The PDK used here is ASAP7 with modified .lib files: the timing, capacitance and power values were changed, while the .lef, .gds and wire RC files are unchanged. All results below are for the modified .lib, and differ from what the original PDK gives.

### config.mk
export PLATFORM = asap7
export DESIGN_NAME = mv_uart_cmd_rx
export DESIGN_NICKNAME = d
export VERILOG_FILES = /design/src/rtl/mv_uart_cmd_rx.sv
export SDC_FILE = /design/constraint.sdc
export NUM_CORES = 1
export LEC_CHECK = 0
export ABC_AREA = 1
export BUFFER_PORTS_ARGS = -buffer_cell BUFx2_ASAP7_75t_R
export CORE_ASPECT_RATIO = 1.25
export CORE_MARGIN = 2
export CORE_UTILIZATION = 43
export CORNER = TC
export CTS_CLUSTER_SIZE = 25
export DETAILED_ROUTE_END_ITERATION = 12
export RECOVER_POWER = 100
export SYNTH_ARGS = -nofsm -noshare
export SYNTH_HDL_FRONTEND = slang
export SYNTH_SLANG_ARGS = --single-unit
export TC_NLDM_LIB_FILES = /design/modified/asap7sc7p5t_AO_RVT_TT_nldm_211120.lib /design/modified/asap7sc7p5t_INVBUF_RVT_TT_nldm_220122.lib /design/modified/asap7sc7p5t_OA_RVT_TT_nldm_211120.lib /design/modified/asap7sc7p5t_SIMPLE_RVT_TT_nldm_211120.lib /design/modified/asap7sc7p5t_SEQ_RVT_TT_nldm_220123.lib
### constraint.sdc
# times in ps, capacitances in fF
create_clock -name sys_clk -period 230 [get_ports sys_clk]
set_input_delay 11.5 -clock sys_clk [delete_from_list [all_inputs] [get_ports sys_clk]]
set_output_delay 11.5 -clock sys_clk [all_outputs]
set_load 1 [all_outputs]
### src/rtl/mv_uart_cmd_rx.sv
// UART command receiver: 8N1 bytes parsed into 4-byte frames (0xA5, addr, data, addr+data) that issue config writes.
// Define MV_UART_RX_PARITY_EN to expect an even-parity bit between the data bits and the stop bit.
module mv_uart_cmd_rx #(
    parameter int CLK_HZ       = 16000000,
    parameter int BAUD         = 115200,
    parameter int TIMEOUT_BITS = 20
) (
    input  logic       sys_clk,
    input  logic       sys_rst,
    input  logic       rx,
    output logic       byte_valid,
    output logic [7:0] byte_data,
    output logic       cfg_wr,
    output logic [7:0] cfg_addr,
    output logic [7:0] cfg_data,
    output logic       frame_err,
    output logic       chk_err,
    output logic       busy
);

    localparam int CLKS_PER_BIT = CLK_HZ / BAUD;
    localparam int HALF_BIT     = CLKS_PER_BIT / 2;
    localparam int TMO_CLKS     = TIMEOUT_BITS * CLKS_PER_BIT;
    localparam int BW           = $clog2(CLKS_PER_BIT + 1);
    localparam int TW           = $clog2(TMO_CLKS + 1);

    // Start load is two short: one clock is spent detecting the edge in IDLE and
    // one more because the sample happens on the clock after the count expires.
    localparam logic [BW-1:0] START_LOAD = BW'(HALF_BIT - 2);
    localparam logic [BW-1:0] BIT_LOAD   = BW'(CLKS_PER_BIT - 1);
    localparam logic [TW-1:0] TMO_LOAD   = TW'(TMO_CLKS);
    localparam logic [7:0]    SYNC_BYTE  = 8'hA5;

    typedef enum logic [2:0] {
        B_IDLE,
        B_START,
        B_DATA,
`ifdef MV_UART_RX_PARITY_EN
        B_PARITY,
`endif
        B_STOP
    } bit_state_t;

    typedef enum logic [1:0] {
        P_SYNC,
        P_ADDR,
        P_DATA,
        P_CHK
    } parse_state_t;

    logic [1:0]   rx_sync;
    logic         rxs;

    bit_state_t   bstate_q, bstate_d;
    logic [BW-1:0] bit_cnt_q, bit_cnt_d;
    logic [2:0]   bit_idx_q, bit_idx_d;
    logic [7:0]   shift_q, shift_d;
    logic         rx_ok, rx_bad;
    logic         stop_good;

`ifdef MV_UART_RX_PARITY_EN
    logic         par_err_q, par_err_d;
`endif

    parse_state_t pstate_q, pstate_d;
    logic [7:0]   addr_q, addr_d;
    logic [7:0]   data_q, data_d;
    logic [7:0]   sum;
    logic         wr_d, cerr_d;
    logic [TW-1:0] tmo_cnt_q;

    always_ff @(posedge sys_clk or posedge sys_rst) begin
        if (sys_rst) begin
            rx_sync <= 2'b11;
        end else begin
            rx_sync <= {rx_sync[0], rx};
        end
    end

    assign rxs = rx_sync[1];

`ifdef MV_UART_RX_PARITY_EN
    assign stop_good = rxs && !par_err_q;
`else
    assign stop_good = rxs;
`endif

    always_comb begin
        bstate_d  = bstate_q;
        bit_cnt_d = bit_cnt_q;
        bit_idx_d = bit_idx_q;
        shift_d   = shift_q;
        rx_ok     = 1'b0;
        rx_bad    = 1'b0;
`ifdef MV_UART_RX_PARITY_EN
        par_err_d = par_err_q;
`endif
        case (bstate_q)
            B_IDLE: begin
                if (!rxs) begin
                    bstate_d  = B_START;
                    bit_cnt_d = START_LOAD;
                end
            end
            B_START: begin
                if (bit_cnt_q != '0) begin
                    bit_cnt_d = bit_cnt_q - BW'(1);
                end else if (rxs) begin
                    bstate_d = B_IDLE;
                end else begin
                    bstate_d  = B_DATA;
                    bit_cnt_d = BIT_LOAD;
                    bit_idx_d = 3'd0;
                end
            end
            B_DATA: begin
                if (bit_cnt_q != '0) begin
                    bit_cnt_d = bit_cnt_q - BW'(1);
                end else begin
                    shift_d   = {rxs, shift_q[7:1]};
                    bit_cnt_d = BIT_LOAD;
                    bit_idx_d = bit_idx_q + 3'd1;
                    if (bit_idx_q == 3'd7) begin
`ifdef MV_UART_RX_PARITY_EN
                        bstate_d = B_PARITY;
`else
                        bstate_d = B_STOP;
`endif
                    end
                end
            end
`ifdef MV_UART_RX_PARITY_EN
            B_PARITY: begin
                if (bit_cnt_q != '0) begin
                    bit_cnt_d = bit_cnt_q - BW'(1);
                end else begin
                    par_err_d = (rxs != ^shift_q);
                    bit_cnt_d = BIT_LOAD;
                    bstate_d  = B_STOP;
                end
            end
`endif
            B_STOP: begin
                if (bit_cnt_q != '0) begin
                    bit_cnt_d = bit_cnt_q - BW'(1);
                end else begin
                    bstate_d = B_IDLE;
                    if (stop_good) begin
                        rx_ok = 1'b1;
                    end else begin
                        rx_bad = 1'b1;
                    end
                end
            end
            default: bstate_d = B_IDLE;
        endcase
    end

    always_ff @(posedge sys_clk or posedge sys_rst) begin
        if (sys_rst) begin
            bstate_q   <= B_IDLE;
            bit_cnt_q  <= '0;
            bit_idx_q  <= 3'd0;
            shift_q    <= 8'h00;
            byte_valid <= 1'b0;
            frame_err  <= 1'b0;
            byte_data  <= 8'h00;
`ifdef MV_UART_RX_PARITY_EN
            par_err_q  <= 1'b0;
`endif
        end else begin
            bstate_q   <= bstate_d;
            bit_cnt_q  <= bit_cnt_d;
            bit_idx_q  <= bit_idx_d;
            shift_q    <= shift_d;
            byte_valid <= rx_ok;
            frame_err  <= rx_bad;
            if (rx_ok) begin
                byte_data <= shift_q;
            end
`ifdef MV_UART_RX_PARITY_EN
            par_err_q  <= par_err_d;
`endif
        end
    end

    assign sum = addr_q + data_q;

    // Parser: SYNC waits for 0xA5, ADDR/DATA latch payload, CHK verifies the sum byte.
    always_comb begin
        pstate_d = pstate_q;
        addr_d   = addr_q;
        data_d   = data_q;
        wr_d     = 1'b0;
        cerr_d   = 1'b0;
        if (frame_err) begin
            pstate_d = P_SYNC;
        end else if (byte_valid) begin
            case (pstate_q)
                P_SYNC: begin
                    if (byte_data == SYNC_BYTE) begin
                        pstate_d = P_ADDR;
                    end
                end
                P_ADDR: begin
                    addr_d   = byte_data;
                    pstate_d = P_DATA;
                end
                P_DATA: begin
                    data_d   = byte_data;
                    pstate_d = P_CHK;
                end
                P_CHK: begin
                    if (byte_data == sum) begin
                        wr_d = 1'b1;
                    end else begin
                        cerr_d = 1'b1;
                    end
                    pstate_d = P_SYNC;
                end
                default: pstate_d = P_SYNC;
            endcase
        end else if ((tmo_cnt_q == '0) && (pstate_q != P_SYNC)) begin
            pstate_d = P_SYNC;
        end
    end

    always_ff @(posedge sys_clk or posedge sys_rst) begin
        if (sys_rst) begin
            pstate_q  <= P_SYNC;
            addr_q    <= 8'h00;
            data_q    <= 8'h00;
            cfg_wr    <= 1'b0;
            chk_err   <= 1'b0;
            cfg_addr  <= 8'h00;
            cfg_data  <= 8'h00;
            tmo_cnt_q <= '0;
        end else begin
            pstate_q <= pstate_d;
            addr_q   <= addr_d;
            data_q   <= data_d;
            cfg_wr   <= wr_d;
            chk_err  <= cerr_d;
            if (wr_d) begin
                cfg_addr <= addr_q;
                cfg_data <= data_q;
            end
            // Counter parks at zero; it only matters once a frame is in progress.
            if (byte_valid) begin
                tmo_cnt_q <= TMO_LOAD;
            end else if (tmo_cnt_q != '0) begin
                tmo_cnt_q <= tmo_cnt_q - TW'(1);
            end
        end
    end

    assign busy = (bstate_q != B_IDLE) || (pstate_q != P_SYNC);

endmodule

### asap7_excerpts/config.mk
# Excerpt of asap7/config.mk
# The design's config.mk overrides what is set with ?=.
export DONT_USE_CELLS          = *x1p*_ASAP7* *xp*_ASAP7*
export DONT_USE_CELLS          += SDF* ICG*
export PLACE_DENSITY ?= 0.60
export MIN_ROUTING_LAYER       ?= M2
export MIN_CLK_ROUTING_LAYER   ?= M4
export MAX_ROUTING_LAYER       ?= M7
### asap7_excerpts/tech.lef
# Excerpt of asap7/lef/asap7_tech_1x_201209.lef
LAYER M1
  TYPE ROUTING ;
  DIRECTION VERTICAL ;
  PITCH 0.036 ;
  WIDTH 0.018 ;
END M1
LAYER M2
  TYPE ROUTING ;
  DIRECTION HORIZONTAL ;
  WIDTH 0.018 ;
  PITCH 0.045 0.036 ;
END M2
LAYER M3
  TYPE ROUTING ;
  DIRECTION VERTICAL ;
  PITCH 0.036 ;
  WIDTH 0.018 ;
END M3
LAYER M4
  TYPE ROUTING ;
  DIRECTION HORIZONTAL ;
  PITCH 0.048 ;
  WIDTH 0.024 ;
END M4
LAYER M5
  TYPE ROUTING ;
  DIRECTION VERTICAL ;
  PITCH 0.048 ;
  WIDTH 0.024 ;
END M5
LAYER M6
  TYPE ROUTING ;
  DIRECTION HORIZONTAL ;
  PITCH 0.064 ;
  WIDTH 0.032 ;
END M6
LAYER M7
  TYPE ROUTING ;
  DIRECTION VERTICAL ;
  PITCH 0.064 ;
  WIDTH 0.032 ;
  TYPE ROUTING ;
  DIRECTION VERTICAL ;
END M7
# Excerpt of asap7/lef/asap7sc7p5t_28_R_1x_220121a.lef
SITE asap7sc7p5t
  CLASS CORE ;
  SIZE 0.054 BY 0.270 ;
END asap7sc7p5t
### asap7_excerpts/setRC.tcl
# Excerpt of asap7/setRC.tcl
# kohm/um and fF/um, for estimates until the routed wires are extracted.
set_layer_rc -layer M2 -resistance 4.62311E-02 -capacitance 1.84542E-01
set_layer_rc -layer M3 -resistance 3.63251E-02 -capacitance 1.53955E-01
set_layer_rc -layer M4 -resistance 2.03083E-02 -capacitance 1.89434E-01
set_layer_rc -layer M5 -resistance 1.93005E-02 -capacitance 1.71593E-01
set_layer_rc -layer M6 -resistance 1.18619E-02 -capacitance 1.76146E-01
set_layer_rc -layer M7 -resistance 1.25311E-02 -capacitance 1.47030E-01
set_wire_rc -signal -resistance 3.23151E-02 -capacitance 1.73323E-01
set_wire_rc -clock -resistance 5.13971E-02 -capacitance 1.44549E-01
### asap7_excerpts/modified/cells.lib
/* modified .lib (not the original values) */
/* Excerpt of the modified library that the flow read. Cells: for some kinds of gate, the type with
   the most total area after synthesis (run 1). It also covers part of the worst setup path after
   layout (run 1). Some of that path's arcs have their delay table, with only the index points near
   the path's slews and loads. The other tables are samples, cut to their first index points. All
   files have the units and conditions of the first. Other cells, attributes and tables are omitted.
   */
/* /design/modified/asap7sc7p5t_AO_RVT_TT_nldm_211120.lib (modified) */
library (asap7sc7p5t_AO_RVT_TT_nldm_211120) {
  delay_model : table_lookup;
  capacitive_load_unit (1,ff);
  leakage_power_unit : "1pW";
  time_unit : "1ps";
  voltage_unit : "1V";
  nom_voltage : 0.7;
  lu_table_template (delay_template_7x7_x1) {
    variable_1 : input_net_transition;
    variable_2 : total_output_net_capacitance;
  }
  power_lut_template (power_template_7x7_x1) {
    variable_1 : input_transition_time;
    variable_2 : total_output_net_capacitance;
  }
  cell (AOI21x1_ASAP7_75t_R) {
    area : 0.11664;
    leakage_power () {
      value : 355.485;
    }
    pin (Y) {
      direction : output;
      function : "(!A1 * !B) + (!A2 * !B)";
      timing () {
        related_pin : "A1";
        timing_sense : negative_unate;
        timing_type : combinational;
        cell_rise (delay_template_7x7_x1) {
          index_1 ("5, 10, 20");
          index_2 ("0.36, 0.72");
          values ( \
            "4.85215, 5.75957", \
            "5.59279, 6.49159", \
            "6.69786, 7.77986" \
          );
        }
      }
      internal_power () {
        related_pin : "B";
        when : "(!A1 * !A2)";
        rise_power (power_template_7x7_x1) {
          index_1 ("5, 10, 20");
          index_2 ("0.36, 0.72, 1.44");
          values ( \
            "0.26634, 0.270484, 0.275541", \
            "0.260308, 0.265462, 0.270125", \
            "0.260032, 0.259968, 0.261586" \
          );
        }
      }
    }
    pin (A1) {
      direction : input;
      capacitance : 1.37952;
    }
    pin (A2) {
      direction : input;
      capacitance : 1.19448;
    }
    pin (B) {
      direction : input;
      capacitance : 1.40662;
    }
  }
}
/* /design/modified/asap7sc7p5t_INVBUF_RVT_TT_nldm_220122.lib (modified) */
library (asap7sc7p5t_INVBUF_RVT_TT_nldm_211120) {
  lu_table_template (delay_template_7x7_x1) {
    variable_1 : input_net_transition;
    variable_2 : total_output_net_capacitance;
  }
  cell (BUFx12f_ASAP7_75t_R) {
    area : 0.26244;
    leakage_power () {
      value : 1195.08;
    }
    pin (Y) {
      direction : output;
      function : "A";
      timing () {
        related_pin : "A";
        timing_sense : positive_unate;
        timing_type : combinational;
        cell_rise (delay_template_7x7_x1) {
          index_1 ("5, 10, 20");
          index_2 ("5.76, 11.52, 23.04");
          values ( \
            "11.0859, 12.9759, 16.2585", \
            "12.3815, 14.2693, 17.5554", \
            "14.7416, 16.6203, 19.9088" \
          );
        }
      }
    }
    pin (A) {
      direction : input;
      capacitance : 1.94459;
    }
  }
  cell (INVx1_ASAP7_75t_R) {
    area : 0.04374;
    leakage_power () {
      value : 86.97;
    }
    pin (Y) {
      direction : output;
      function : "!A";
      timing () {
        related_pin : "A";
        timing_sense : negative_unate;
        timing_type : combinational;
        cell_rise (delay_template_7x7_x1) {
          index_1 ("20, 40");
          index_2 ("2.88, 5.76, 11.52");
          values ( \
            "15.8735, 24.3431, 41.2814", \
            "21.1771, 29.9714, 46.8847" \
          );
        }
      }
    }
    pin (A) {
      direction : input;
      capacitance : 0.508341;
    }
  }
}
/* /design/modified/asap7sc7p5t_OA_RVT_TT_nldm_211120.lib (modified) */
library (asap7sc7p5t_OA_RVT_TT_nldm_211120) {
  lu_table_template (delay_template_7x7_x1) {
    variable_1 : input_net_transition;
    variable_2 : total_output_net_capacitance;
  }
  cell (OAI21x1_ASAP7_75t_R) {
    area : 0.11664;
    leakage_power () {
      value : 411.85;
    }
    pin (Y) {
      direction : output;
      function : "(!A1 * !A2) + (!B)";
      timing () {
        related_pin : "A1";
        timing_sense : negative_unate;
        timing_type : combinational;
        cell_rise (delay_template_7x7_x1) {
          index_1 ("5, 10, 20");
          index_2 ("0.72, 1.44, 2.88");
          values ( \
            "8.47191, 10.8087, 15.4465", \
            "9.71585, 12.0761, 16.7432", \
            "12.2961, 14.7789, 19.4621" \
          );
        }
      }
    }
    pin (A1) {
      direction : input;
      capacitance : 1.25701;
    }
    pin (A2) {
      direction : input;
      capacitance : 1.07632;
    }
    pin (B) {
      direction : input;
      capacitance : 1.41328;
    }
  }
}
/* /design/modified/asap7sc7p5t_SIMPLE_RVT_TT_nldm_211120.lib (modified) */
library (asap7sc7p5t_SIMPLE_RVT_TT_nldm_211120) {
  lu_table_template (delay_template_7x7_x1) {
    variable_1 : input_net_transition;
    variable_2 : total_output_net_capacitance;
  }
  power_lut_template (power_template_7x7_x1) {
    variable_1 : input_transition_time;
    variable_2 : total_output_net_capacitance;
  }
  cell (AND3x1_ASAP7_75t_R) {
    area : 0.08748;
    leakage_power () {
      value : 180.36;
    }
    pin (Y) {
      direction : output;
      function : "(A * B * C)";
      timing () {
        related_pin : "A";
        timing_sense : positive_unate;
        timing_type : combinational;
        cell_rise (delay_template_7x7_x1) {
          index_1 ("40, 80");
          index_2 ("0.72, 1.44");
          values ( \
            "29.7005, 33.3785", \
            "36.0259, 39.7114" \
          );
        }
      }
    }
    pin (A) {
      direction : input;
      capacitance : 0.595653;
    }
    pin (B) {
      direction : input;
      capacitance : 0.558545;
    }
    pin (C) {
      direction : input;
      capacitance : 0.557813;
    }
  }
  cell (MAJx2_ASAP7_75t_R) {
    area : 0.13122;
    leakage_power () {
      value : 275.297;
    }
    pin (Y) {
      direction : output;
      function : "(A * B) + (A * C) + (B * C)";
      timing () {
        related_pin : "A";
        timing_sense : positive_unate;
        timing_type : combinational;
        cell_rise (delay_template_7x7_x1) {
          index_1 ("5, 10, 20");
          index_2 ("1.44, 2.88");
          values ( \
            "12.8658, 15.1488", \
            "13.7416, 16.0201", \
            "15.6621, 17.9316" \
          );
        }
      }
    }
    pin (A) {
      direction : input;
      capacitance : 0.561761;
    }
    pin (B) {
      direction : input;
      capacitance : 1.06005;
    }
    pin (C) {
      direction : input;
      capacitance : 0.901469;
    }
  }
  cell (NAND2x1_ASAP7_75t_R) {
    area : 0.08748;
    leakage_power () {
      value : 199.806;
    }
    pin (Y) {
      direction : output;
      function : "(!A) + (!B)";
      timing () {
        related_pin : "A";
        timing_sense : negative_unate;
        timing_type : combinational;
        cell_rise (delay_template_7x7_x1) {
          index_1 ("20, 40");
          index_2 ("1.44, 2.88");
          values ( \
            "20.2549, 26.5551", \
            "27.3459, 34.7168" \
          );
        }
      }
    }
    pin (A) {
      direction : input;
      capacitance : 0.901067;
    }
    pin (B) {
      direction : input;
      capacitance : 0.901201;
    }
  }
  cell (NOR2x1_ASAP7_75t_R) {
    area : 0.08748;
    leakage_power () {
      value : 131.3;
    }
    pin (Y) {
      direction : output;
      function : "(!A * !B)";
      internal_power () {
        related_pin : "B";
        rise_power (power_template_7x7_x1) {
          index_1 ("5, 10");
          index_2 ("0.72, 1.44");
          values ( \
            "0.191588, 0.195343", \
            "0.185514, 0.191292" \
          );
        }
      }
    }
    pin (A) {
      direction : input;
      capacitance : 0.821115;
    }
    pin (B) {
      direction : input;
      capacitance : 0.834088;
    }
  }
  cell (NOR3x1_ASAP7_75t_R) {
    area : 0.16038;
    pin (Y) {
      direction : output;
      function : "(!A * !B * !C)";
      timing () {
        related_pin : "A";
        timing_sense : negative_unate;
        timing_type : combinational;
        cell_fall (delay_template_7x7_x1) {
          index_1 ("5, 10, 20, 40");
          index_2 ("2.88, 5.76, 11.52");
          values ( \
            "11.0697, 17.6136, 30.5481", \
            "12.1801, 18.7959, 31.7365", \
            "14.562, 21.0994, 34.1647", \
            "18.9838, 25.9176, 38.8569" \
          );
        }
      }
    }
    pin (A) {
      direction : input;
      capacitance : 1.07899;
    }
    pin (B) {
      direction : input;
      capacitance : 1.04813;
    }
    pin (C) {
      direction : input;
      capacitance : 1.01286;
    }
  }
  cell (OR4x1_ASAP7_75t_R) {
    area : 0.10206;
    leakage_power () {
      value : 145.676;
    }
    pin (Y) {
      direction : output;
      function : "(A) + (B) + (C) + (D)";
      timing () {
        related_pin : "A";
        timing_sense : positive_unate;
        timing_type : combinational;
        cell_rise (delay_template_7x7_x1) {
          index_1 ("20, 40, 80");
          index_2 ("1.44, 2.88");
          values ( \
            "15.8695, 20.2465", \
            "18.813, 23.269", \
            "22.642, 27.0643" \
          );
        }
      }
    }
    pin (A) {
      direction : input;
      capacitance : 0.602137;
    }
    pin (B) {
      direction : input;
      capacitance : 0.557374;
    }
    pin (C) {
      direction : input;
      capacitance : 0.553255;
    }
    pin (D) {
      direction : input;
      capacitance : 0.572904;
    }
  }
  cell (TIEHIx1_ASAP7_75t_R) {
    area : 0.04374;
    leakage_power () {
      value : 2.28853;
    }
    pin (H) {
      direction : output;
      function : "1";
    }
  }
  cell (XOR2x2_ASAP7_75t_R) {
    area : 0.16038;
    leakage_power () {
      value : 385.265;
    }
    pin (Y) {
      direction : output;
      function : "(A * !B) + (!A * B)";
      timing () {
        related_pin : "A";
        timing_sense : positive_unate;
        timing_type : combinational;
        when : "!B";
        cell_rise (delay_template_7x7_x1) {
          index_1 ("5, 10, 20");
          index_2 ("1.44, 2.88");
          values ( \
            "20.6056, 24.1002", \
            "21.6847, 25.1769", \
            "23.6855, 27.1614" \
          );
        }
      }
    }
    pin (A) {
      direction : input;
      capacitance : 0.79192;
    }
    pin (B) {
      direction : input;
      capacitance : 0.835947;
    }
  }
}
/* /design/modified/asap7sc7p5t_SEQ_RVT_TT_nldm_220123.lib (modified) */
library (asap7sc7p5t_SEQ_RVT_TT_nldm_220123) {
  lu_table_template (delay_template_7x7) {
    variable_1 : input_net_transition;
    variable_2 : total_output_net_capacitance;
  }
  power_lut_template (passive_power_template_7x1) {
    variable_1 : input_transition_time;
  }
  cell (DFFASRHQNx1_ASAP7_75t_R) {
    area : 0.37908;
    leakage_power () {
      value : 461.688;
    }
    pin (QN) {
      direction : output;
      function : "IQN";
      timing () {
        related_pin : "CLK";
        timing_sense : non_unate;
        timing_type : rising_edge;
        cell_fall (delay_template_7x7) {
          index_1 ("10, 20");
          index_2 ("0.72, 1.44, 2.88, 5.76");
          values ( \
            "34.0375, 37.7105, 43.4356, 51.8959", \
            "36.1527, 39.8266, 45.5529, 54.0148" \
          );
        }
      }
    }
    pin (CLK) {
      direction : input;
      capacitance : 0.490673;
      internal_power () {
        when : "(!D * !RESETN * !SETN * !QN)";
        rise_power (passive_power_template_7x1) {
          index_1 ("5, 10, 20");
          values ( \
            "0.296386, 0.29316, 0.287743" \
          );
        }
      }
    }
    pin (D) {
      direction : input;
      capacitance : 0.59538;
    }
    pin (RESETN) {
      direction : input;
      capacitance : 0.784177;
    }
    pin (SETN) {
      direction : input;
      capacitance : 1.14422;
    }
    ff (IQN,IQNN) {
      clear : "!SETN";
      clocked_on : "CLK";
      next_state : "!D";
      preset : "!RESETN";
    }
  }
}
(results with the modified .lib)
== Cells and area after synthesis (run 1), for the excerpt's cell types ==
{| class="wikitable"
|+ Cells by type
! library cell !! number !! area of all instances (sq um)
|-
| DFFASRHQNx1 || 81 || 30.705
|-
| NOR2x1 || 92 || 8.048
|-
| AOI21x1 || 54 || 6.299
|-
| INVx1 || 78 || 3.412
|-
| NOR3x1 || 18 || 2.887
|-
| XOR2x2 || 14 || 2.245
|-
| OAI21x1 || 13 || 1.516
|-
| AND3x1 || 14 || 1.225
|-
| BUFx12f || 4 || 1.050
|-
| NAND2x1 || 6 || 0.525
|-
| MAJx2 || 2 || 0.262
|-
| OR4x1 || 2 || 0.204
|-
| TIEHIx1 || 1 || 0.044
|-
| types not in the excerpt (23) || 159 || 19.173
|-
| all cells || 538 || 77.595
|}

== Slew, load and delay along the final worst setup path (run 1) ==
Extracted parasitics: loads include the wires, and delays are computed at the effective capacitance, not at the whole load.

* Path type: reg-to-reg
* Launch clock arrival: 45.4 ps

{| class="wikitable"
|+ Arcs
! library cell !! pins !! edges !! wire delay to the input (ps) !! input transition (ps) !! load capacitance (fF) !! arc delay (ps) !! output arrival (ps)
|-
| DFFASRHQNx1 || CLK to QN || rise to fall || 0.0 || 19.9 || 2.58 || 44.2 || 89.6
|-
| NAND2x1 || A to Y || fall to rise || 0.2 || 23.1 || 2.53 || 26.1 || 115.9
|-
| OR4x1 || A to Y || rise to rise || 0.3 || 33.4 || 1.98 || 19.4 || 135.7
|-
| NOR3x1 || A to Y || rise to fall || 0.2 || 16.1 || 3.00 || 13.8 || 149.6
|-
| NAND2x1 || B to Y || fall to rise || 0.3 || 21.3 || 2.19 || 21.8 || 171.7
|-
| NOR2x1 || B to Y || rise to fall || 0.2 || 29.5 || 4.25 || 18.8 || 190.7
|-
| INVx1 || A to Y || fall to rise || 0.2 || 24.9 || 7.60 || 30.7 || 221.6
|-
| AND3x1 || A to Y || rise to rise || 0.5 || 54.8 || 0.76 || 32.3 || 254.3
|}

* Arrival time: 254.4 ps
* Data required time: 263.9 ps
* Path slack: 9.5 ps

(results with the modified .lib)
==> impl_results.rst, run 1 <==
.. list-table::
   :header-rows: 1

   * - Metric
     - Value
   * - Final non-filler cell total
     - 792
   * - Final Hold Violating Endpoints
     - 0
   * - Routed wire per std cell
     - 1.58 µm
   * - Library cell contributing the largest single delay on the critical path
     - DFFASRHQNx1
   * - Post-DP HPWL
     - 1010 µm
   * - Number of global-route vias before repair
     - 4511
   * - Final cell utilization of the core
     - 50.4%
   * - Register-to-register path setup slack
     - 9 ps
   * - DR vias
     - 4661
   * - Per-instance average area after synthesis
     - 0.144 µm²
   * - Number of buffers and inverters on the critical path
     - 1
   * - Largest cells by area after synthesis
     - DFFASRHQNx1 (40%), NOR2x1 (10%), AOI21x1 (8.1%)
   * - TritonCTS buffer count
     - 9
   * - P&R area growth vs syn
     - 15.1%
   * - Number of violations of the max-capacitance limit
     - 0
   * - Clock Tree Buf Depth
     - 2
   * - Most used cell, CP
     - NAND2x1
   * - Number of placed instances, taps included
     - 762
   * - Post-layout min period
     - 221 ps
   * - Share of the synthesized area in the top cell type
     - 39.6%
   * - Layout Nets
     - 682
   * - Final Slew Violations
     - 0
   * - Sinks on the clock net
     - 81
   * - Lkg Pwr
     - 143 nW
   * - Die boundary height
     - 19.0 µm
   * - Tot GR Track Use
     - 5.28%
   * - Final standard cell area without fillers
     - 89.3 µm²
   * - Power per cell area
     - 6090 nW/µm²
   * - Number of synthesized register bits
     - 81
   * - Instance area after placement
     - 86.2 µm²
   * - DRC marker count from the first detailed-route iteration
     - 88
   * - Peak fanout along the critical path
     - 9
   * - Startpoint of the most critical setup path
     - tmo_cnt_q[0]
   * - Transition at the pin with the smallest max-transition slack
     - 139 ps
   * - Synthesis Warnings
     - 1
   * - Dominant cell type by area after synthesis
     - DFFASRHQNx1
   * - Kind of critical path
     - reg2reg
   * - Chip width
     - 16.0 µm
   * - Reg-to-reg endpoint
     - tmo_cnt_q[5]
   * - Worst R2R Start
     - tmo_cnt_q[0]
   * - Count of final setup violators
     - 0
   * - Total Die Area
     - 305 µm²
   * - Cell area after technology mapping
     - 77.6 µm²
   * - Root Buffer
     - BUFx4
   * - Clock latency at the later pin of the worst-skew pair
     - 46 ps
   * - Type of element capturing the critical path
     - register
   * - Site row count
     - 55
   * - Final Wtd Congestion
     - 0.542
   * - Remaining DRCs
     - 0
   * - Port Buf Inserts
     - 31
   * - PnR Total Power
     - 0.544 mW
   * - End of the critical path
     - tmo_cnt_q[5]
   * - Antenna-violating nets left
     - 0
   * - Result of the run
     - completed
   * - Number of ports placed on the die boundary
     - 32
   * - Portion of the post-synthesis area used by sequential elements
     - 39.6%
   * - Crit. path cell count
     - 7
   * - Worst vdd rail ir drop
     - 2710 µV
   * - Min-delay worst type
     - in2async
   * - Fraction of layout instances using a drive strength above 1
     - 27.1%
   * - Worst setup SP type
     - register
   * - First-pass GRT wire length
     - 2150 µm
   * - CP cell instances
     - NAND2x1 > OR4x1 > NOR3x1 > NAND2x1 > NOR2x1 > INVx1 > AND3x1
   * - Yosys cell types
     - 36
   * - Upper clock frequency limit
     - 4.54 GHz
   * - Leading cell types in the layout, fill and taps excluded
     - NOR2x1 (92), INVx1 (83), DFFASRHQNx1 (81), TIEHIx1 (81), AOI21x1 (54)
   * - Most common library cell in the layout ignoring fill and taps
     - NOR2x1
   * - Maximum single-stage delay on the critical path
     - 44 ps
   * - Clock Skew
     - 3.59 ps
   * - Final critical-path share of the clock period
     - 95.9%
   * - Final wirelength
     - 1250 µm
   * - Crit path max-delay family
     - simple AND/OR/NAND/NOR gates
   * - Slew margin rel.
     - 56.6%
   * - Initial Utilization
     - 43.8%
   * - RSZ-0062 raised after global routing
     - no
   * - Number of levels the H-tree was split into
     - 3
   * - Mapped Cells
     - 538
   * - Reg2Reg Depth
     - 7
   * - Antenna fix cells
     - 0
   * - Clock tree from TritonCTS
     - done
   * - Remaining Overflow, GRT
     - 0
   * - Area inside the core boundary
     - 177 µm²
   * - Clock transition at the registers of the reported paths
     - 20 ps
   * - Data arrival time of the critical path
     - 254 ps
   * - Required time reported for the critical path endpoint
     - 264 ps
   * - Initial DRT Pass Iterations
     - 2
   * - Maximum number of pins on one net before global-route repair
     - 39
   * - Vias per cell
     - 5.89
   * - Worst hold margin
     - 11.1 ps
==> worst register-to-register path: stages (launching register included) <==
cell         delay (ps)
DFFASRHQNx1          44
NAND2x1              26
OR4x1                20
NOR3x1               14
NAND2x1              22
NOR2x1               19
INVx1                31
AND3x1               33
==> report_power, final <==
part	internal (mW)	switching (mW)	leakage (nW)
clock	0.109	0.151	3.44
sequential	0.258	0.000650	18.7
combinational	0.00312	0.0221	121
total	0.370	0.173	143
==> through the flow <==
stage               setup TNS [ps]  setup slack, ps
finish                           0             9.50
detailed placement               0             9.91
global placement                 0             12.2
CTS                              0             6.85
global route                     0            0.604
floorplan                    -47.9            -5.52
==> state kept, by name, summed over array words and instances (netlist names) <==
name / cells
byte_data: 8
pstate_q: 2
frame_err: 1
cfg_addr: 8
bit_cnt_q: 8
cfg_data: 8
addr_q: 8
byte_valid: 1
chk_err: 1
tmo_cnt_q: 12
cfg_wr: 1
data_q: 8
bstate_q: 2
bit_idx_q: 3
shift_q: 8
rx_sync: 2
==> worst min path at each step <==
stage            endpoint  slack, ps  cells after the start
3_5_place_dp   rx_sync[0]         17                      1
6_report       rx_sync[0]         11                      5
3_3_place_gp   rx_sync[0]         17                      1
4_1_cts        rx_sync[0]          1                      4
5_1_grt        rx_sync[0]         11                      5
2_1_floorplan  rx_sync[0]          5                      0
==> cells by family after synthesis <==
family	Yosys count	share of synthesized area, %
AOI/OAI and AO/OA	120	17.0
buffers and inverters	125	9.85
other	1	0.0564
xor gates and xnor gates	18	3.74
DFF	81	39.6
and+or+nand+nor	190	29.1
adders and majority gates	3	0.601
==> layout make-up <==
class	count	area [µm²]
clock buffer	10	1.36
clock inverter	5	0.423
fill	987	87.9
inverter	105	5.09
multi-input combinational	331	39.3
sequential	81	30.7
tap	110	3.21
tie	81	3.54
timing repair buffer	69	5.73
==> Yosys cell counts, drive strengths merged <==
cell type  number
NOR2          125
INV           105
DFFASRHQN      81
AOI21          54
AO21           40
NOR3           30
BUF            20
AND3           15
XOR2           15
OAI21          13
NAND2           8
AND2            6
AOI211          4
OA21            4
AND4            3
AOI22           3
XNOR2           3
MAJ             2
OR4             2
AO22            1
AO31            1
FA              1
OR3             1
TIEHI           1
==> routing by layer <==
| metal | share of wire [%] | wire [µm] | track usage (%) |
|---|---|---|---|
| M2 | 39 | 495 | 11.6 |
| M3 | 53 | 664 | 11.2 |
| M4 | 5.3 | 67 | 1.14 |
| M5 | 2.0 | 25 | 1.57 |
| M6 | 0 | 0 | 0 |
| M7 | 0 | 0 | 0 |
==> what timing repair did <==
item                       CTS  global route
resized for setup            0             3
hold endpoints to repair    11             1
setup buffers                0             7
hold buffers                 7             1
setup endpoints to repair    0            11
No activity file was read; power rests on OpenSTA's default activity.
==> run 2: changes to the inputs <==
Settings changed: PLACE_DENSITY from default to 0.7.
(results with the modified .lib)
==> impl_results.rst, run 2 (synthesis results as in run 1) <==
.. list-table::
   :header-rows: 1

   * - Metric
     - Value
   * - Result of the run
     - completed
   * - Leading cell types in the layout, fill and taps excluded
     - NOR2x1 (92), INVx1 (82), DFFASRHQNx1 (81), TIEHIx1 (81), AOI21x1 (54)
   * - Layout Nets
     - 671 (-1.6%)
   * - Number of violations of the max-capacitance limit
     - 0 (unchanged)
   * - M4 wirelength from detailed routing
     - 73 µm (+9.0%)
   * - PnR Total Power
     - 0.542 mW (-0.39%)
   * - Flip-flop and latch area
     - 30.7 µm² (unchanged)
   * - Final standard cell area without fillers
     - 88.2 µm² (-1.3%)
   * - Routed wire per std cell
     - 1.52 µm (-4.3%)
   * - Upper clock frequency limit
     - 4.53 GHz (about the same)
   * - Final Wtd Congestion
     - 0.553 (+1.9%)
   * - Clock Tree Buf Depth
     - 2 (unchanged)
   * - Slew margin rel.
     - 45.9% (-11 points)
   * - M2 WL
     - 450 µm (-9.1%)
   * - Root Buffer
     - BUFx4
   * - Fraction of layout instances using a drive strength above 1
     - 25.9% (-1.2 points)
   * - Port Buf Inserts
     - 31 (unchanged)
   * - Area inside the core boundary
     - 177 µm² (unchanged)
   * - Largest register by flop count
     - tmo_cnt_q
   * - Antenna-violating nets left
     - 0 (unchanged)
   * - Reg2Reg Depth
     - 15 (+8)
   * - Die boundary height
     - 19.0 µm (unchanged)
   * - CP cell instances
     - BUFx6f > NOR2x1 > NOR2x1 > NOR2x2 > INVx2 > NOR3x2 > INVx2 > AOI21x1 > NOR2x1 > NOR2x2 > INVx1 > NOR2x2 > BUFx6f > AOI21x1 > NOR2x2
   * - Chip width
     - 16.0 µm (unchanged)
   * - Lkg Pwr
     - 139 nW (-2.7%)
   * - Power per cell area
     - 6140 nW/µm² (+0.92%)
   * - Most used cell, CP
     - NOR2x2
   * - P&R area growth vs syn
     - 13.6%
   * - Maximum number of pins on one net before global-route repair
     - 32 (-18%)
   * - Multi-input gate area
     - 39.1 µm² (-0.30%)
   * - Clock tree from TritonCTS
     - done
   * - Sinks on the clock net
     - 81 (unchanged)
   * - Final Hold Violating Endpoints
     - 0 (unchanged)
   * - Site row count
     - 55 (unchanged)
   * - Maximum single-stage delay on the critical path
     - 55 ps (+10 ps)
   * - Number of ports placed on the die boundary
     - 32 (unchanged)
   * - Final wirelength
     - 1180 µm (-5.6%)
   * - Tot GR Track Use
     - 4.99% (-0.29 points)
   * - Number of placed instances, taps included
     - 759 (-0.39%)
   * - First-pass GRT wire length
     - 2050 µm (-4.9%)
   * - Instance area after placement
     - 86.2 µm² (about the same)
   * - Required time reported for the critical path endpoint
     - 264 ps (about the same)
   * - Most common library cell in the layout ignoring fill and taps
     - NOR2x1
   * - Final Slew Violations
     - 0 (unchanged)
   * - Data arrival time of the critical path
     - 254 ps (about the same)
   * - Crit. path cell count
     - 15 (+8)
   * - Final non-filler cell total
     - 781 (-1.4%)
   * - Count of final setup violators
     - 0 (unchanged)
   * - Initial DRT Pass Iterations
     - 2 (unchanged)
   * - DRC marker count from the first detailed-route iteration
     - 105 (+19%)
   * - Crit path max-delay family
     - simple AND/OR/NAND/NOR gates
   * - DR vias
     - 4534 (-2.7%)
   * - Number of flip-flops under the largest register name
     - 12 (unchanged)
   * - Kind of critical path
     - reg2reg
   * - Remaining Overflow, GRT
     - 0 (unchanged)
   * - Vias per cell
     - 5.81 (-1.4%)
   * - Initial Utilization
     - 43.8% (unchanged)
   * - Remaining DRCs
     - 0 (unchanged)
   * - Library cell contributing the largest single delay on the critical path
     - DFFASRHQNx1
   * - TritonCTS buffer count
     - 9 (unchanged)
   * - Final critical-path share of the clock period
     - 95.9% (about the same)
   * - Layout fillers
     - 916 (-7.2%)
   * - Antenna fix cells
     - 0 (unchanged)
   * - Worst hold margin
     - 14.4 ps (+3.28 ps)
   * - Clock transition at the registers of the reported paths
     - 19 ps (about the same)
   * - Clock latency at the later pin of the worst-skew pair
     - 46 ps (about the same)
   * - Worst vdd rail ir drop
     - 3080 µV (+14%)
   * - Routed wl M3
     - 627 µm (-5.6%)
   * - Number of global-route vias before repair
     - 4378 (-2.9%)
   * - Number of buffers and inverters on the critical path
     - 5 (+4)
   * - Min-delay worst type
     - in2reg
   * - Peak fanout along the critical path
     - 17 (+8)
   * - Min-Delay Path Depth
     - 5
   * - Total Die Area
     - 305 µm² (unchanged)
   * - Clock Skew
     - 2.95 ps (-0.641 ps)
   * - Type of element capturing the critical path
     - register
   * - Worst setup SP type
     - register
   * - Number of levels the H-tree was split into
     - 3 (unchanged)
   * - Post-DP HPWL
     - 965 µm (-4.2%)
   * - Post-layout min period
     - 221 ps (+0.0593 ps)
   * - Transition at the pin with the smallest max-transition slack
     - 173 ps (+34.3 ps)
-- run 2: changes by cell type in the layout (fill, tap and decap cells not counted) --
cell	change
BUFx3	-6
BUFx2	-2
BUFx4f	-2
INVx3	+2
AND3x1	+1
AND3x4	-1
BUFx6f	-1
INVx1	-1
INVx5	-1
-- run 2: report_power, final --
part           switching, mW  internal (mW)  total, mW
clock                  0.149          0.109      0.258
sequential          0.000658          0.258      0.259
combinational         0.0218        0.00275     0.0247
total                  0.171          0.370      0.542
-- run 2: path summary, 6_finish.rpt --
path	end	slack, ps	startpoint
worst max-delay path	cfg_addr[0]	9	addr_q[3]
worst min-delay path	rx_sync[0]	14	rx
worst max register to register	cfg_addr[0]	9	addr_q[3]
worst min register to register	rx_sync[1]	28	rx_sync[0]
max in group asynchronous	data_q[6]	83	sys_rst
min in group asynchronous	tmo_cnt_q[2]	36	sys_rst
-- run 2: final cells by class --
cell class | count | share of cell area (%)
Sequential cell | 81 | 34.8
Inverter | 105 | 5.77
Tie cell | 81 | 4.02
Multi-Input combinational cell | 331 | 44.4
Clock buffer | 10 | 1.54
Clock inverter | 5 | 0.480
Tap cell | 110 | 3.64
Timing Repair Buffer | 58 | 5.31
-- run 2: repair_timing --
action,CTS,global route
endpoints found under the hold margin,25,3
hold buffers,4,2
setup buffers,0,1
resized for setup,0,1
setup endpoints to repair,0,14
-- run 2: layer usage --
layer | up-vias | track usage [%] | part of all wire [%]
M1 | 1838 | - | -
M2 | 2525 | 10.5 | 38
M3 | 141 | 10.7 | 53
M4 | 30 | 1.23 | 6.2
M5 | 0 | 1.74 | 2.6
M6 | 0 | 0 | 0
M7 | - | 0 | 0
-- run 2: stage by stage --
stage | util (%) | TNS (ps) | setup WS [ps]
floorplan | - | -47.9 | -5.52
global placement | 48.6 | 0 | 16.7
detailed placement | 48.6 | 0 | 14.1
CTS | 49.8 | 0 | 9.00
global route | 49.7 | -0.216 | -0.216
finish | 49.7 | 0 | 9.44
-- run 2: worst register-to-register path: cells and delay by family (launching register included) --
kind                   cells  stage delay, ps
AND/OR/NAND/NOR            8              72
AO/OA/AOI/OAI              2              19
buffers and inverters      5              62
flip-flops                 1              55
==> run 3: changes to the inputs <==
Settings changed: CTS_CLUSTER_SIZE 25 to 24, RECOVER_POWER 100 to default.
(results with the modified .lib)
==> impl_results.rst, run 3 (synthesis results as in run 1) <==
.. list-table::
   :header-rows: 1

   * - Metric
     - Value
   * - Result of the run
     - completed
   * - Transition at the pin with the smallest max-transition slack
     - 95.4 ps (-77.8 ps)
   * - Maximum number of pins on one net before global-route repair
     - 32 (unchanged)
   * - Final wirelength
     - 1180 µm (about the same)
   * - Type of element capturing the critical path
     - register
   * - Antenna-violating nets left
     - 0 (unchanged)
   * - Part of the power in registers
     - 47.7% (about the same)
   * - Initial DRT Pass Iterations
     - 2 (unchanged)
   * - PnR Total Power
     - 0.543 mW (+0.23%)
   * - Number of flip-flops under the largest register name
     - 12 (unchanged)
   * - Antenna fix cells
     - 0 (unchanged)
   * - Most common library cell in the layout ignoring fill and taps
     - NOR2x1
   * - Clock Tree Buf Depth
     - 2 (unchanged)
   * - Routed wl M3
     - 631 µm (+0.64%)
   * - Clock power frac
     - 47.6% (about the same)
   * - Leading cell types in the layout, fill and taps excluded
     - NOR2x1 (92), DFFASRHQNx1 (81), TIEHIx1 (81)
   * - Worst path setup slack after routing
     - 9.40 ps (-0.0442 ps)
   * - Kind of critical path
     - reg2reg
   * - Post-DP HPWL
     - 965 µm (unchanged)
   * - Final non-filler cell total
     - 781 (unchanged)
   * - Root Buffer
     - BUFx4
   * - Clock tree from TritonCTS
     - done
   * - Number of levels the H-tree was split into
     - 3 (unchanged)
   * - Site row count
     - 55 (unchanged)
   * - Area inside the core boundary
     - 177 µm² (unchanged)
   * - Layout fillers
     - 906 (-1.1%)
   * - Switching power as a share of total power
     - 31.7% (+0.037 points)
   * - Final Hold Violating Endpoints
     - 0 (unchanged)
   * - Startpoint of the most critical setup path
     - addr_q[3]
   * - DRC marker count from the first detailed-route iteration
     - 116 (+10%)
   * - Worst setup SP type
     - register
   * - Reg-to-reg endpoint
     - cfg_addr[0]
   * - Fraction of layout instances using a drive strength above 1
     - 27.1% (+1.2 points)
   * - DR vias
     - 4534 (unchanged)
   * - Clock latency at the later pin of the worst-skew pair
     - 46 ps (about the same)
   * - End of the critical path
     - cfg_addr[0]
   * - Layout Nets
     - 671 (unchanged)
   * - Register-to-register path setup slack
     - 9 ps (about the same)
   * - Reg2Reg Depth
     - 15 (unchanged)
   * - Vias per cell
     - 5.81 (unchanged)
   * - Upper clock frequency limit
     - 4.53 GHz (about the same)
   * - TritonCTS buffer count
     - 9 (unchanged)
   * - Die boundary height
     - 19.0 µm (unchanged)
   * - M4 wirelength from detailed routing
     - 68 µm (-6.8%)
   * - Power per cell area
     - 6130 nW/µm² (-0.29%)
   * - Clock transition at the registers of the reported paths
     - 19 ps (about the same)
   * - Initial Utilization
     - 43.8% (unchanged)
   * - Min-delay worst type
     - in2async
   * - Share of power burned in combinational logic
     - 4.7% (about the same)
   * - Internal power summed over all cells
     - 0.371 mW (+0.18%)
   * - Number of global-route vias before repair
     - 4378 (unchanged)
   * - Tot GR Track Use
     - 4.99% (unchanged)
   * - Lkg Pwr
     - 141 nW (+1.4%)
   * - Remaining Overflow, GRT
     - 0 (unchanged)
   * - First-pass GRT wire length
     - 2050 µm (unchanged)
   * - Port Buf Inserts
     - 31 (unchanged)
   * - Data arrival time of the critical path
     - 254 ps (about the same)
   * - Sinks on the clock net
     - 81 (unchanged)
   * - Slew margin rel.
     - 70.2% (+24 points)
   * - Number of ports placed on the die boundary
     - 32 (unchanged)
   * - Peak fanout along the critical path
     - 17 (unchanged)
   * - P&R area growth vs syn
     - 14.2%
   * - Number of placed instances, taps included
     - 759 (unchanged)
   * - Post-layout min period
     - 221 ps (+0.0442 ps)
   * - Clock Skew
     - 3.16 ps (+0.208 ps)
   * - Chip width
     - 16.0 µm (unchanged)
   * - Final critical-path share of the clock period
     - 95.9% (about the same)
   * - Largest register by flop count
     - tmo_cnt_q
   * - Number of violations of the max-capacitance limit
     - 0 (unchanged)
   * - Worst vdd rail ir drop
     - 3080 µV (about the same)
   * - Net switching component of the power
     - 0.172 mW (+0.35%)
   * - Count of final setup violators
     - 0 (unchanged)
   * - Final Slew Violations
     - 0 (unchanged)
   * - Required time reported for the critical path endpoint
     - 264 ps (about the same)
   * - M2 WL
     - 451 µm (+0.22%)
   * - Routed wire per std cell
     - 1.51 µm (about the same)
   * - Final Wtd Congestion
     - 0.553 (unchanged)
   * - Total Die Area
     - 305 µm² (unchanged)
   * - Setup slack at placement
     - 14.1 ps (unchanged)
   * - Worst R2R Start
     - addr_q[3]
   * - Remaining DRCs
     - 0 (unchanged)
==> run 3: changes by cell type in the layout (fill, tap and decap cells not counted) <==
cell,change
INVx3,+1
AND3x1,-1
BUFx2,-6
INVx4,+1
BUFx6f,+2
INVx1,-7
INVx2,+5
AND3x4,+1
BUFx3,+4
==> run 3: final cells by class <==
class | instances | area, µm² | area share (%)
tie cells | 81 | 3.54 | 4.00
clock inverters | 5 | 0.423 | 0.477
repair buffers | 58 | 4.88 | 5.51
flip-flops and latches | 81 | 30.7 | 34.6
inverters | 105 | 5.23 | 5.91
multi-input cells | 331 | 39.3 | 44.3
clock buffers | 10 | 1.36 | 1.53
well taps | 110 | 3.21 | 3.62
==> run 3: metrics by stage <==
step | hold slack (ps) | util (%) | area (µm²) | TNS (ps)
after global routing | 11.1 | 50.0 | 88.6 | -0.216
after detailed placement | 16.7 | 48.6 | 86.2 | 0
after global placement | 16.6 | 48.6 | 86.2 | 0
final | 11.7 | 50.0 | 88.6 | 0
after CTS | 0.922 | 49.8 | 88.3 | 0
after floorplan | 4.96 | - | 81.2 | -47.9
==> run 3: worst min path at each step <==
stage             from           end  slack, ps  cells after the start
2_1_floorplan       rx    rx_sync[0]          5                      0
3_3_place_gp        rx    rx_sync[0]         17                      1
3_5_place_dp        rx    rx_sync[0]         17                      1
4_1_cts             rx    rx_sync[0]        0.9                      4
5_1_grt             rx    rx_sync[0]         11                      5
6_report       sys_rst  tmo_cnt_q[2]         12                      4
==> run 3: power groups by stage <==
stage	Clock (mW)	Sequential, mW	Combinational [mW]
CTS	0.264	0.259	0.0248
detailed placement	0	0.266	0.0238
finish	0.259	0.259	0.0255
floorplan	0	0.266	0.0203
global route	0.278	0.258	0.0278
global placement	0	0.266	0.0236
==> run 3: what timing repair did <==
action | 4_1_cts | 5_1_grt
endpoints found under the hold margin | 25 | 3
setup endpoints to repair | 0 | 14
setup buffers | 0 | 1
hold buffers | 4 | 2
gates resized for setup | 0 | 1
==> run 3: metal layers <==
metal | global-route usage [%] | vias to the layer above | part of all wire (%)
M2 | 10.5 | 2534 | 38
M4 | 1.23 | 28 | 5.7
M6 | 0 | 0 | 0
M1 | - | 1838 | -
M3 | 10.7 | 134 | 53
M7 | 0 | - | 0
M5 | 1.74 | 0 | 2.6
==> run 3: worst max-delay path: stages, from the launching register on <==
cell and delay [ps]:
DFFASRHQNx1 55, BUFx6f 19, NOR2x1 7, NOR2x1 12, NOR2x2 10, INVx2 8
NOR3x2 10, INVx2 6, AOI21x1 7, NOR2x1 9, NOR2x2 9, INVx1 8
NOR2x2 7, BUFx6f 20, AOI21x1 10, NOR2x2 8
